$ cat config.mk
export PLATFORM = asap7
export DESIGN_NAME = int8_dot_accumulator_flat
export DESIGN_NICKNAME = d
export VERILOG_FILES = /design/src/rtl/int8_dot_accumulator_if.sv /design/src/rtl/int8_dot_accumulator.sv /design/src/flat_wrapper.sv
export SDC_FILE = /design/constraint.sdc
export NUM_CORES = 1
export LEC_CHECK = 0
export BUFFER_PORTS_ARGS = -buffer_cell BUFx2_ASAP7_75t_R
export CORE_MARGIN = 1
export CORE_UTILIZATION = 49
export CORNER = BC
export DETAILED_ROUTE_END_ITERATION = 16
export PLACE_DENSITY = 0.74
export SYNTH_ARGS = -nofsm -noshare
export SYNTH_HDL_FRONTEND = slang
export SYNTH_SLANG_ARGS = --single-unit
$ cat constraint.sdc
# times in ps, capacitances in fF
create_clock -name clk -period 611 [get_ports clk]
set_input_delay 30.55 -clock clk [delete_from_list [all_inputs] [get_ports clk]]
set_output_delay 30.55 -clock clk [all_outputs]
set_load 5 [all_outputs]
$ cat src/rtl/int8_dot_accumulator_if.sv
// ============================================================================
// int8_dot_accumulator_if
// Operand-in / result-out handshake bundle for int8_dot_accumulator.
// Rev 1.0 - initial release
// ============================================================================
`default_nettype none

interface int8_dot_accumulator_if #(
  parameter int DATA_W = 8,
  parameter int ACC_W  = 20,
  parameter int CNT_W  = 6
);
  logic                     in_valid;
  logic                     in_ready;
  logic signed [DATA_W-1:0] in_a;
  logic signed [DATA_W-1:0] in_b;
  logic                     in_last;
  logic                     clear;
  logic                     out_valid;
  logic                     out_ready;
  logic signed [ACC_W-1:0]  out_acc;
  logic [CNT_W-1:0]         out_count;
  logic                     out_ovf;

  modport master (
    output in_valid, in_a, in_b, in_last, clear, out_ready,
    input  in_ready, out_valid, out_acc, out_count, out_ovf
  );

  modport slave (
    input  in_valid, in_a, in_b, in_last, clear, out_ready,
    output in_ready, out_valid, out_acc, out_count, out_ovf
  );
endinterface

`default_nettype wire

$ cat src/rtl/int8_dot_accumulator.sv
// ============================================================================
// int8_dot_accumulator
// Streaming signed int8 x int8 dot-product accumulator with held result.
// Optional macro ACC_SATURATE_EN: clamp on overflow instead of wrapping.
// Rev 1.0 - initial release
// ============================================================================
`default_nettype none

module int8_dot_accumulator #(
  parameter int DATA_W = 8,
  parameter int ACC_W  = 20,
  parameter int CNT_W  = 6
) (
  input  wire                  clk,
  input  wire                  rst,
  int8_dot_accumulator_if.slave bus
);

  typedef enum logic [1:0] {
    IDLE  = 2'd0,
    ACCUM = 2'd1,
    HOLD  = 2'd2
  } state_t;

  localparam logic [ACC_W-1:0] c_acc_max = {1'b0, {(ACC_W-1){1'b1}}};
  localparam logic [ACC_W-1:0] c_acc_min = {1'b1, {(ACC_W-1){1'b0}}};
  localparam logic [CNT_W-1:0] c_cnt_max = {CNT_W{1'b1}};

  state_t r_state;
  state_t w_state_nxt;

  logic signed [ACC_W-1:0]  r_acc;
  logic [CNT_W-1:0]         r_count;
  logic                     r_ovf;
  logic                     r_out_valid;
  logic signed [ACC_W-1:0]  r_out_acc;
  logic [CNT_W-1:0]         r_out_count;
  logic                     r_out_ovf;

  logic                     w_in_ready;
  logic                     w_accept;
  logic                     w_clear;
  logic signed [2*DATA_W-1:0] w_prod;
  logic signed [ACC_W:0]    w_prod_ext;
  logic signed [ACC_W:0]    w_acc_ext;
  logic signed [ACC_W:0]    w_sum;
  logic                     w_ovf;
  logic signed [ACC_W-1:0]  w_stored;
  logic [CNT_W-1:0]         w_cnt_inc;

  assign w_in_ready = (r_state != HOLD);
  assign w_clear    = w_in_ready & bus.clear;
  assign w_accept   = bus.in_valid & w_in_ready & ~bus.clear;

  // One guard bit above ACC_W exposes overflow as a sign disagreement.
  assign w_prod     = bus.in_a * bus.in_b;
  assign w_prod_ext = {{(ACC_W+1-2*DATA_W){w_prod[2*DATA_W-1]}}, w_prod};
  assign w_acc_ext  = {r_acc[ACC_W-1], r_acc};
  assign w_sum      = w_acc_ext + w_prod_ext;
  assign w_ovf      = w_sum[ACC_W] ^ w_sum[ACC_W-1];
  assign w_cnt_inc  = (r_count == c_cnt_max) ? r_count : r_count + 1'b1;

`ifdef ACC_SATURATE_EN
  always_comb begin
    w_stored = w_sum[ACC_W-1:0];
    if (w_ovf) begin
      w_stored = w_sum[ACC_W] ? c_acc_min : c_acc_max;
    end
  end
`else
  assign w_stored = w_sum[ACC_W-1:0];
`endif

  always_ff @(posedge clk) begin
    if (rst) begin
      r_state <= IDLE;
    end else begin
      r_state <= w_state_nxt;
    end
  end

  always_comb begin
    w_state_nxt = r_state;
    case (r_state)
      IDLE, ACCUM: begin
        if (w_clear) begin
          w_state_nxt = IDLE;
        end else if (w_accept) begin
          w_state_nxt = bus.in_last ? HOLD : ACCUM;
        end
      end
      HOLD: begin
        if (bus.out_ready) begin
          w_state_nxt = IDLE;
        end
      end
      default: w_state_nxt = IDLE;
    endcase
  end

  always_ff @(posedge clk) begin
    if (rst) begin
      r_acc       <= '0;
      r_count     <= '0;
      r_ovf       <= 1'b0;
      r_out_valid <= 1'b0;
      r_out_acc   <= '0;
      r_out_count <= '0;
      r_out_ovf   <= 1'b0;
    end else if (w_in_ready) begin
      if (w_clear) begin
        r_acc   <= '0;
        r_count <= '0;
        r_ovf   <= 1'b0;
      end else if (w_accept) begin
        if (bus.in_last) begin
          r_out_acc   <= w_stored;
          r_out_count <= w_cnt_inc;
          r_out_ovf   <= r_ovf | w_ovf;
          r_out_valid <= 1'b1;
          r_acc       <= '0;
          r_count     <= '0;
          r_ovf       <= 1'b0;
        end else begin
          r_acc   <= w_stored;
          r_count <= w_cnt_inc;
          r_ovf   <= r_ovf | w_ovf;
        end
      end
    end else if (bus.out_ready) begin
      r_out_valid <= 1'b0;
    end
  end

  assign bus.in_ready  = w_in_ready;
  assign bus.out_valid = r_out_valid;
  assign bus.out_acc   = r_out_acc;
  assign bus.out_count = r_out_count;
  assign bus.out_ovf   = r_out_ovf;

endmodule

`default_nettype wire

$ cat src/flat_wrapper.sv
// flat-port wrapper written by rule: the top's interface ports become plain ports
module int8_dot_accumulator_flat 
#(
  parameter int DATA_W = 8,
  parameter int ACC_W  = 20,
  parameter int CNT_W  = 6
)
  (clk, rst, bus_in_valid, bus_in_a, bus_in_b, bus_in_last, bus_clear, bus_out_ready, bus_in_ready, bus_out_valid, bus_out_acc, bus_out_count, bus_out_ovf);
  int8_dot_accumulator_if #(.DATA_W(DATA_W), .ACC_W(ACC_W), .CNT_W(CNT_W)) bus_i ();
  input  wire clk;
  input  wire rst;
  input wire logic [$bits(bus_i.in_valid)-1:0] bus_in_valid;
  input wire logic [$bits(bus_i.in_a)-1:0] bus_in_a;
  input wire logic [$bits(bus_i.in_b)-1:0] bus_in_b;
  input wire logic [$bits(bus_i.in_last)-1:0] bus_in_last;
  input wire logic [$bits(bus_i.clear)-1:0] bus_clear;
  input wire logic [$bits(bus_i.out_ready)-1:0] bus_out_ready;
  output wire logic [$bits(bus_i.in_ready)-1:0] bus_in_ready;
  output wire logic [$bits(bus_i.out_valid)-1:0] bus_out_valid;
  output wire logic [$bits(bus_i.out_acc)-1:0] bus_out_acc;
  output wire logic [$bits(bus_i.out_count)-1:0] bus_out_count;
  output wire logic [$bits(bus_i.out_ovf)-1:0] bus_out_ovf;
  assign bus_i.in_valid = bus_in_valid;
  assign bus_i.in_a = bus_in_a;
  assign bus_i.in_b = bus_in_b;
  assign bus_i.in_last = bus_in_last;
  assign bus_i.clear = bus_clear;
  assign bus_i.out_ready = bus_out_ready;
  assign bus_in_ready = bus_i.in_ready;
  assign bus_out_valid = bus_i.out_valid;
  assign bus_out_acc = bus_i.out_acc;
  assign bus_out_count = bus_i.out_count;
  assign bus_out_ovf = bus_i.out_ovf;
  int8_dot_accumulator #(.DATA_W(DATA_W), .ACC_W(ACC_W), .CNT_W(CNT_W)) u_core (.clk(clk), .rst(rst), .bus(bus_i));
endmodule
==> summary.md, run 1 <==
The first global-routing pass estimated 2603 µm of wire. The portion of the clock cycle consumed by the worst path in the final layout is 95.11%. TritonCTS built the clock tree. The share of final-layout standard cells stronger than drive strength 1 is 39.52%. The most frequently used flop master after synthesis was DFFHQNx1.

For this block, the routed nets add up to 1564 µm of wire. The endpoint identified for the worst register-to-register timing path is u_core.r_ovf. The synthesized-area fraction occupied by and/or/nand/nor cells works out to 20.48%. The tree is rooted in a BUFx4. The die covers 246.7 µm².

The total nets after synthesis is 849, and the cell area power density is 16640 mW/mm². The first detailed-routing pass took 4 iterations. In the post-synthesis netlist, the biggest area contributors are DFFHQNx1 (18%), FAx1 (15%), XNOR2x2 (7.7%), INVx1 (6.6%), NAND2x1 (6.2%).

The antenna diode count came out at 0. Synthesis instantiated 37 different standard cells from the library. Layout filler cell count: 973. Post-CTS repair changed the size of 0 cells. STA classifies the critical path startpoint as an input pin. The mean number of vias per cell works out to 6.638. The core region is 184.4 µm².

The total congestion overflow after global routing is 0, and the horizontal extent of the die is 15.71 µm. The number of hold violations in the final report came out at 0. The design draws 1643 µW. After detailed routing, the average wire length per cell comes to 1.744 µm. The number of global-route vias before repair is 5363, and the filler-free cell count of the finished design is 897. The post-route clock skew was 2.670 ps. After clock tree synthesis, the flow added hold-fix buffers numbering 0.

The floorplan step set the die height to 15.71 µm. In this run the tightest slew margin relative to its limit is 29.43%. The launching instance or port of the critical path is bus_in_a[4].

The number of buffers added by the clock tree synthesis step is 9, and the number of synthesized register bits is 57. The share of synthesized cell area in full adder, half adder and majority cells is 16.72%. Counting tap cells, the placed design contains a total of 882 instances.

Following the worst setup path forward leads to its endpoint at u_core.r_ovf. The worst supply voltage drop on vdd was 0.005240 V; the count of final max-slew check failures was 0. For the highest attainable clock frequency, the log shows 1.721 GHz.

The compound-gate portion of the synthesized area came out at 20.51%. The tools report the final estimated routing congestion in global placement as 0.5523. For this block, the initial DRC count from the detailed router was 141. Counting flops with an async set or reset pin after synthesis yields a share of 0%. After synthesis the cells add up to 92.06 µm². For the pin with the worst max-slew slack, the measured transition is 225.8 ps. For the initial core utilization, the log shows 49.91%. The number of synthesis warnings is 1, and the proportion of netlist area held by the largest area contributor is 18.06%. The category of the critical setup timing path was input pin to register. After technology mapping, the gate count stands at 758. At the later pin of the worst-skew pair, clock insertion delay measures 45 ps. Entering global routing, the biggest net connects 51 pins. Data on the critical path is required at its endpoint by 645 ps. The number of stages on the worst hold path was 2.

The run gives 7.982% as the total routing usage reported by global routing. After detailed routing, the number of remaining DRC violations is 0. The run finished with clean final reports.

The initialized floorplan defines 50 standard-cell rows. The mean cell area of the mapped netlist is 0.1214 µm². 51 I/O pins were placed. The startpoint identified for the worst register-to-register timing path is u_core.r_acc[5].

Once the clock tree was built, the setup fixing pass inserted 0 buffers. STA puts the critical path data arrival time at 616 ps. The routed design uses 118 µm of M4 wire.

Setup repair after global routing left no endpoint under its margin. The worst register-to-register path has a setup slack of 36 ps. Yosys instantiated no cell more often than INVx1.

In the final design database the tool counted 884 nets. By area, the combinational part of the netlist is dominated by compound AO/OA/AOI/OAI gates. Port buffering added 50 buffers.

The buffer depth of the longest clock path is 2, and the area overhead of the layout relative to synthesis is 7.222%. Summed over all cells, the static leakage comes to 0.06789 µW. The detail route stage leaves a number of antenna-violating nets equal to 0. After synthesis, flip-flops and latches occupy 18.06% of the total area. The tightest min-delay check is of the input pin to register type. For this block, wires on M2 add up to 688 µm.

The maximum net fanout on the critical path was 8. For this block, the via count after detailed routing is 5954. Max-cap violations in this run came to 0. Cells fill 53.52% of the core in the end.

Wire segments on M3 add up to 740 µm in the final route. The tools report the type of destination of the critical path as a register. The minimum clock period was 581.1 ps. The xor and xnor area share after synthesis was 14.16%; the clock slew seen by the registers of the worst setup and hold paths was 15 ps. The H-tree generated during clock tree synthesis spans 3 levels. Leading area contributor after synthesis: DFFHQNx1.

The detailed placement HPWL is 1313 µm. Ranked by instance count, the synthesized netlist is headed by INVx1 (138), FAx1 (69), NAND2x1 (65). The logic depth of the worst register-to-register path is 20.

The number of sinks handled by clock tree synthesis was 57; the final-report setup violation count was 0.
[routing by layer]
layer	track usage [%]	part of all wire, %
M7	0	0
M4	1.347	7.5
M2	21.25	44
M3	14.97	47
M5	1.233	1.0
M6	0	0
[registers in the layout (all words and copies together), names as in the netlist]
signal and flops:
u_core.r_ovf 1, u_core.bus.out_ovf 1, u_core.bus.out_acc 20, u_core.r_acc 20, u_core.bus.out_valid 1, u_core.r_count 6, u_core.r_state 2, u_core.bus.out_count 6
[worst max-delay path: stages]
cell	delay, ps
BUFx2	20
NAND2x1	18
FAx1	57
FAx1	42
INVx1	15
FAx1	30
INVx1	14
FAx1	53
FAx1	82
INVx1	20
FAx1	30
OA211x2	34
AOI21x1	15
AO211x2	26
AO21x1	19
AO211x2	19
AND4x1	25
AOI211x1	16
XOR2x2	28
OA211x2	19
[cell type report]
cell class                 instances  area (µm²)  area share, %
tap                              100       2.916          2.954
multi-input combinational        522       66.16          67.03
inverter                         138       6.036          6.115
clock buffer                      15       2.012          2.038
sequential                        57       16.62          16.84
timing repair buffer              65       4.957          5.022
[how the worst min path moves through the flow]
stage,start,end,slack (ps)
2_1_floorplan,bus_clear,u_core.r_state[0],37
3_3_place_gp,u_core.r_state[1],u_core.r_state[0],39
5_1_grt,rst,u_core.r_acc[15],2
6_report,rst,u_core.r_acc[15],4
4_1_cts,rst,u_core.r_acc[15],3
3_5_place_dp,u_core.r_state[1],u_core.r_state[0],39
[stage by stage]
stage	hold slack (ps)	setup slack, ps	TNS [ps]	area, µm²
floorplan	37.44	25.07	0	92.06
global placement	38.99	-13.40	-27.71	96.69
detailed placement	39.24	-21.02	-55.29	96.69
CTS	2.838	30.24	0	98.71
global route	1.744	5.035	0	98.71
finish	3.532	29.88	0	98.71
[cell usage in the layout (no fill, tap or decap), drive strengths merged, types with 15 or more instances in the layout]
cell type	count
AND2	59
AO21	25
BUF	80
DFFHQN	57
FA	69
INV	138
NAND2	65
NOR2	24
OA21	26
OA211	34
OAI21	19
OAI22	18
OR2	16
OR3	15
XNOR2	47
XOR2	34
[power breakdown]
part / switching, µW / internal, µW
clock network: 51.7 / 81.5
registers: 17.0 / 169
logic: 659 / 665
total: 728 / 915
[logic make-up after synthesis]
| group | Yosys count |
|---|---|
| adder cells (fa/ha/maj) | 79 |
| buffers and inverters | 179 |
| AND/OR/NAND/NOR | 208 |
| flip-flops | 57 |
| XOR/XNOR | 81 |
| AO/OA/AOI/OAI | 154 |
No activity file was read; power rests on OpenSTA's default activity.
==> run 2: changes to the inputs <==
--- a/config.mk
+++ b/config.mk
@@ -5,12 +5,12 @@
 export SDC_FILE = /design/constraint.sdc
 export NUM_CORES = 1
 export LEC_CHECK = 0
-export BUFFER_PORTS_ARGS = -buffer_cell BUFx2_ASAP7_75t_R
 export CORE_MARGIN = 1
 export CORE_UTILIZATION = 49
 export CORNER = BC
 export DETAILED_ROUTE_END_ITERATION = 16
-export PLACE_DENSITY = 0.74
+export DONT_BUFFER_PORTS = 1
+export PLACE_DENSITY = 0.71
 export SYNTH_ARGS = -nofsm -noshare
 export SYNTH_HDL_FRONTEND = slang
 export SYNTH_SLANG_ARGS = --single-unit
==> constraint.sdc (replaced) <==
# times in ps, capacitances in fF
create_clock -name clk -period 715 [get_ports clk]
set_input_delay 35.75 -clock clk [delete_from_list [all_inputs] [get_ports clk]]
set_output_delay 35.75 -clock clk [all_outputs]
set_load 5 [all_outputs]
==> run 2 against run 1 <==
Power is 18% lower. Critical path depth stayed put. Core utilization is 2.8 points lower. Largest cell class unchanged. Clock skew is 0.13 ps higher. Sequential cell count stayed put. Hold slack better by 1.9 ps.
==> summary.md, run 2 (synthesis results as in run 1) <==
The clock drives 57 sinks. Input and output buffers added on the ports amount to 0. The core region is 184.4 µm². The tool flagged a number of max-cap violations equal to 0. The cell type with the highest occurrence count on the critical path is FAx1. The post-route netlist has 34.51% of its cells at a drive strength greater than 1. Setup violations remaining at the end of the flow were counted as 0. The detailed router finished its first iteration with 190 violations.

The vertical die dimension was 15.71 µm; the tightest slew margin relative to the limit was 30.05%. Across the VDD grid, the largest voltage drop is 0.004226 V. The first TritonRoute pass finished after 4 iterations.

After clock tree synthesis, the clock-pin slew on the worst setup and hold paths is 14 ps. Along the worst path, the maximum fanout reaches 4. The die covers 246.7 µm².

The finished cells cover 93.56 µm². Static leakage: 0.06383 µW. Entering global routing, the biggest net connects 51 pins. The die is 15.71 µm wide. The clock period could shrink to 589.7 ps. Walking the worst path, the cells encountered are FAx1 > FAx1 > XOR2x2 > FAx1 > OR3x1 > INVx1 > NOR2x1 > FAx1 > INVx1 > FAx1 > FAx1 > OA211x2 > AOI21x1 > AO211x2 > AO21x1 > AO211x2 > AND4x1 > AOI211x1 > XOR2x2 > OA211x2.

The path class of the tightest hold or removal check is input pin to register. For flop-to-flop paths, the worst setup slack is 125 ps. For the number of global-route vias before repair, the log shows 5523. Commonest non-fill, non-tap cell in the layout: INVx1.

The category of the critical setup timing path was register to register. The worst-margin pin slew was 223.8 ps. The logs give 50 for the cell row count and 2 for the buffer depth of the longest clock path. The root buffer cell chosen for the clock tree is BUFx4.

After legalization and detailed placement, the total HPWL measured 1346 µm. The logs give 1628 µm for the sum of routed wire length over all layers and 944 for the layout filler cell count. The detail route stage leaves a number of antenna-violating nets equal to 0. In the routed design, unresolved DRC markers number 0. The number of antenna diodes in the final layout is 0. The summed negative setup slack over all endpoints was 0 ps; the number of buffers added by the clock tree synthesis step was 9. Once the floorplan was initialized, standard cells occupied 49.91% of the core. The clock reaches the later pin of the worst-skew pair after 45 ps. In the finished design, the share of the clock period the worst path needs comes to 82.47%. 51 I/O pins were placed. The completed layout was analyzed and its total power is 1355 µW.

On the final layout, the worst hold slack is 5.389 ps. After clock tree synthesis, the repair step resized 0 gates. In the routed layout, each cell is associated on average with a via count of 7.071.

The run finished with clean final reports. The sort of element at the start of the critical path is a register. TritonCTS built the clock tree. Average detailed-routed wire length per instance: 1.947 µm. Setup repair after global routing left no endpoint under its margin. The required arrival time at the worst endpoint came out at 751 ps. The global-route wire length before repair is 2693 µm.

The run gives 0 as the count of final max-slew check failures. Type of destination of the critical path: a register. For the number of vias after detailed routing, the log shows 5911. The number of hold violations in the final report was 0; the total congestion overflow after global routing was 0. Post-place instance area: 92.00 µm². Compared with the post-synthesis result, the final layout area differs by 1.631%.

In this design, the stage delay of the slowest critical-path cell is 58 ps. For the final layout net count, the log shows 825. The library cells used most frequently in the layout, excluding fill and tap cells, are INVx1 (138), FAx1 (69), NAND2x1 (65). For the worst setup path, the data arrival time is 626 ps.

Timing would allow up to 1.696 GHz. Standard cell with the maximum stage delay on the critical path: FAx1. Clock skew on the completed layout was measured at 2.796 ps.

The H-tree generated during clock tree synthesis spans 3 levels. In this run the power density over the cells is 14480 mW/mm². At the end of routability-driven placement, the weighted congestion stood at 0.5542.

Across every metal layer, demand over resource in global routing totals 8.294%.
-- run 2: critical path: cells and delay by family (launching register included) --
family	cells	cell delay (ps)
AND/OR/NAND/NOR	3	65
buffers and inverters	2	25
flip-flops	1	48
adder cells (fa/ha/maj)	6	231
AO/OA/AOI/OAI	7	148
XOR/XNOR	2	61
-- run 2: power by group --
group	leakage (µW)	internal (µW)	total, µW	switching [µW]
sequential	0.00935	144	159	14.8
combinational	0.0535	560	1110	553
clock	0.000989	41.7	83.0	41.2
-- run 2: final cells by class --
type / instances / area, µm² / share of cell area, %
Clock buffer: 13 / 1.341 / 1.434
Inverter: 138 / 6.036 / 6.452
Multi-Input combinational cell: 522 / 66.16 / 70.72
Sequential cell: 57 / 16.62 / 17.77
Tap cell: 100 / 2.916 / 3.117
Timing Repair Buffer: 6 / 0.4811 / 0.5143
-- run 2: repair_timing --
action	4_1_cts	5_1_grt
setup buffers	0	0
hold buffers	3	0
endpoints found under the hold margin	8	0
-- run 2: layer usage --
metal	wire length, µm	vias up	global-route usage (%)
M6	0	0	0
M1	-	2204	-
M3	763	294	15.48
M4	154	30	1.972
M7	0	-	0
M5	43	0	2.133
M2	667	3383	20.88
-- run 2: through the flow --
stage	setup slack, ps	std cells	utilization (%)
finish	125.3	836	50.73
global route	98.63	836	50.73
CTS	123.2	836	50.73
detailed placement	98.27	820	49.88
global placement	114.4	820	49.88
floorplan	123.9	758	-
-- run 2: worst paths after layout --
kind,depth (start not counted),endpoint,startpoint
worst max-delay path,20,u_core.r_ovf,u_core.r_acc[5]
worst min-delay path,3,u_core.r_state[1],bus_out_ready
worst max register to register,20,u_core.r_ovf,u_core.r_acc[5]
worst min register to register,1,u_core.r_state[0],u_core.r_state[1]
==> run 3: changes to the inputs <==
--- a/config.mk
+++ b/config.mk
@@ -5,6 +5,7 @@
 export SDC_FILE = /design/constraint.sdc
 export NUM_CORES = 1
 export LEC_CHECK = 0
+export ABC_AREA = 1
 export CORE_MARGIN = 1
 export CORE_UTILIZATION = 49
 export CORNER = BC
==> constraint.sdc (replaced) <==
# times in ps, capacitances in fF
create_clock -name clk -period 620 [get_ports clk]
set_input_delay 31 -clock clk [delete_from_list [all_inputs] [get_ports clk]]
set_output_delay 31 -clock clk [all_outputs]
set_load 5 [all_outputs]
==> run 3 against run 2 <==
Sequential share of layout area is 0.13 points lower. Combinational power rose by 19%. Sequential cell count did not move. Critical path type unchanged. Largest cell class unchanged. Highest routed layer unchanged.
==> summary.md, run 3 <==
The length of the first detailed-routing pass in iterations came out at 4. The die is 15.66 µm tall. Counting flops and latches in the post-synthesis netlist gives 57. The startpoint identified for the worst register-to-register timing path is u_core.r_acc[5]. The most used flip-flop cell after synthesis is DFFHQNx1.

The number of cells on the worst reg-to-reg path is 21. The highest attainable clock frequency is 1.949 GHz, and the static leakage is 0.06566 µW. In this run the horizontal extent of the chip is 15.66 µm.

The worst register-to-register path has a setup slack of 107 ps. The synthesized netlist contains 36 unique library cells. The minimum clock period came out at 513.1 ps. When the netlist entered floorplanning its net count stood at 901.

After clock tree synthesis, the clock-pin slew on the worst setup and hold paths is 16 ps. The DRC violation count after routing is 0. For the pin count of the biggest net entering global routing, the log shows 52. Type of destination of the critical path: a register. The required arrival time at the worst endpoint was 652 ps. The run gives 0 as the antenna diode count. The number of placed instances, taps included, is 877. The endpoint identified for the worst register-to-register timing path is u_core.bus.out_ovf. The run gives 0.006246 V as the worst supply voltage drop on vdd. By count the netlist is led by INVx1 (198), AND2x2 (74), FAx1 (69).

The average detailed-routed wire length per instance was 1.659 µm. TritonCTS built the clock tree. The library cells used most frequently in the layout, excluding fill and tap cells, are INVx1 (198), AND2x2 (74), FAx1 (69).

The mean cell area of the mapped netlist is 0.1129 µm². Counting the buffers created by CTS gives 9. The startpoint identified for the worst hold timing path is bus_in_last. After synthesis, flip-flops and latches occupy 18.17% of the total area. Relative to the synthesized area, the layout overhead comes to 3.044%. The first global-routing pass estimated 2555 µm of wire. The detailed placement HPWL came out at 1243 µm. The critical path is of the register to register type.

The library cell used most frequently in the layout, excluding fill and tap cells, is INVx1. The sum of routed wire length over all layers is 1485 µm, and the number of stages on the worst hold path is 4. The run gives 91.48 µm² as the synthesized cell area. Synthesis produced 810 cells. The detailed router finished its first iteration with 139 violations.

The placed instances occupy a cell area of 91.59 µm². Setup repair after global routing left no endpoint under its margin. Core region area: 183.7 µm². The endpoint of the worst hold path is u_core.r_state[1]. For the count of final max-slew check failures, the log shows 0. The count of antenna-violating nets left after detailed routing is 0, and the total I/O pin count is 51. Port buffering added 0 buffers.

Routability-driven placement finished with a final weighted congestion of 0.5777. In the routed layout, each cell is associated on average with a via count of 6.368. Summed over all failing endpoints, the final setup total negative slack is 0 ps.

At the pin with the least slew margin, the transition time is 256.9 ps. The leading area contributor after synthesis is DFFHQNx1. The run gives 0 as the number of hold violations in the final report.

The run gives 1 as the number of synthesis warnings. The root buffer cell was BUFx4. The total congestion overflow after global routing came out at 0. Clock latency on the worst-skew pair, taken at its later pin, is 46 ps. The portion of the clock cycle consumed by the worst path in the final layout was 82.77%. Power spread over the standard cell area amounts to 17630 mW/mm². For the final database, setup skew stands at 3.480 ps. The initial utilization of the core area, before any placement, comes to 49.79%. The proportion of netlist area held by the largest area contributor is 18.17%. For the number of vias after detailed routing, the log shows 5699. The finished layout holds 895 standard cells, fillers aside.

STA classifies the critical path startpoint as a register. The run gives 245.3 µm² as the die outline area. For this run, the post-layout net count is 881.

The number of global-route vias before repair was 5500; the final-report setup violation count was 0. The worst pin sits at a relative slew slack of 19.71%. In the final layout, the share of cells above drive strength 1 is 28.81%. After routing the design area is 94.26 µm². The clock passes through at most 2 buffers. For this run, asynchronously set or reset flops after synthesis account for 0%. The max-cap check violation count came out at 0. Class of the worst hold path: input pin to register.

Data on the critical path arrives at its endpoint at 546 ps. For the cell row count, the log shows 50. The tools report the number of sinks handled by clock tree synthesis as 57. By area the synthesized netlist is led by DFFHQNx1 (18%), FAx1 (15%), INVx1 (9.5%), XOR2x2 (9.5%), AND2x2 (7.1%). The run gives 7.805% as the total routing usage reported by global routing. The run finished with clean final reports. Of all nets on the critical path, the largest fanout is 4. The H-tree was split into 3 levels. The most common cell in the synthesized netlist is INVx1.
-- run 3: cell count changes in the layout (fill, tap and decap cells not counted), sizes merged, moves of 9 or more --
cell / delta
AO22: +20
NAND2: -9
XOR2: +24
AND2: +16
AOI21: +13
NOR2: +22
XNOR2: -38
OR3: -14
OA21: +26
AO21: +15
OA211: -32
INV: +64
OAI22: -18
-- run 3: metrics by stage --
stage	setup WS, ps	total power (µW)	util [%]	hold slack [ps]
3_5_place_dp	83.58	1514	49.86	36.14
3_3_place_gp	88.85	1510	49.86	36.07
6_report	106.9	1661	51.31	5.627
2_1_floorplan	101.6	1428	-	35.05
5_1_grt	84.29	1731	51.31	5.650
4_1_cts	103.8	1673	51.31	4.381
-- run 3: layout make-up --
| class | count | area (µm²) |
|---|---|---|
| inverter | 201 | 8.850 |
| sequential | 57 | 16.62 |
| timing repair buffer | 2 | 0.1458 |
| clock buffer | 15 | 2.449 |
| fill | 977 | 89.45 |
| clock inverter | 1 | 0.07290 |
| tap | 100 | 2.916 |
| multi-input combinational | 519 | 63.20 |
-- run 3: layer usage --
layer / part of all wire [%] / vias up / routed length (µm) / global-route usage (%)
M6: 0 / 0 / 0 / 0
M4: 8.8 / 43 / 130 / 1.755
M7: 0 / - / 0 / 0
M3: 49 / 251 / 725 / 15.76
M2: 40 / 3159 / 591 / 18.77
M1: - / 2246 / - / -
M5: 2.6 / 0 / 38 / 1.523
-- run 3: how the worst max path moves through the flow --
stage,from,to,slack [ps],depth (start not counted)
2_1_floorplan,bus_in_b[1],u_core.bus.out_ovf,102,27
3_3_place_gp,bus_in_b[7],u_core.r_ovf,89,23
3_5_place_dp,bus_in_b[7],u_core.r_ovf,84,23
4_1_cts,u_core.r_acc[5],u_core.bus.out_ovf,104,21
5_1_grt,u_core.r_acc[5],u_core.bus.out_ovf,84,21
6_report,u_core.r_acc[5],u_core.bus.out_ovf,107,21
-- run 3: power by group --
group,switching [µW],internal (µW)
combinational,707,616
sequential,10.1,167
clock,55.5,106
total,773,889
-- run 3: cell families after synthesis --
kind of cell,count (synthesis),synth area share (%)
flops,57,18.17
compound gates,165,19.40
simple gates,215,22.03
fa+ha+maj,72,15.83
xor+xnor,67,11.84
buf+inv,234,12.74
-- run 3: critical path: stages (launching register included) --
cell and delay [ps]:
DFFHQNx1 48, FAx1 45, FAx1 37, INVx1 14, XOR2x2 29, FAx1 47
XOR2x2 35, FAx1 13, INVx1 12, FAx1 21, INVx1 13, MAJx2 20
MAJx2 18, AND3x1 19, NOR2x1 14, OAI21x1 17, AOI21x1 13, OAI21x1 14
XOR2x1 26, AND2x2 20, NOR2x2 11, AOI21x1 9
-- run 3: timing repair --
action | 4_1_cts | 5_1_grt
setup buffers | 0 | 0
hold buffers | 2 | 0
hold endpoints to repair | 6 | 0
resized for setup | 0 | 0
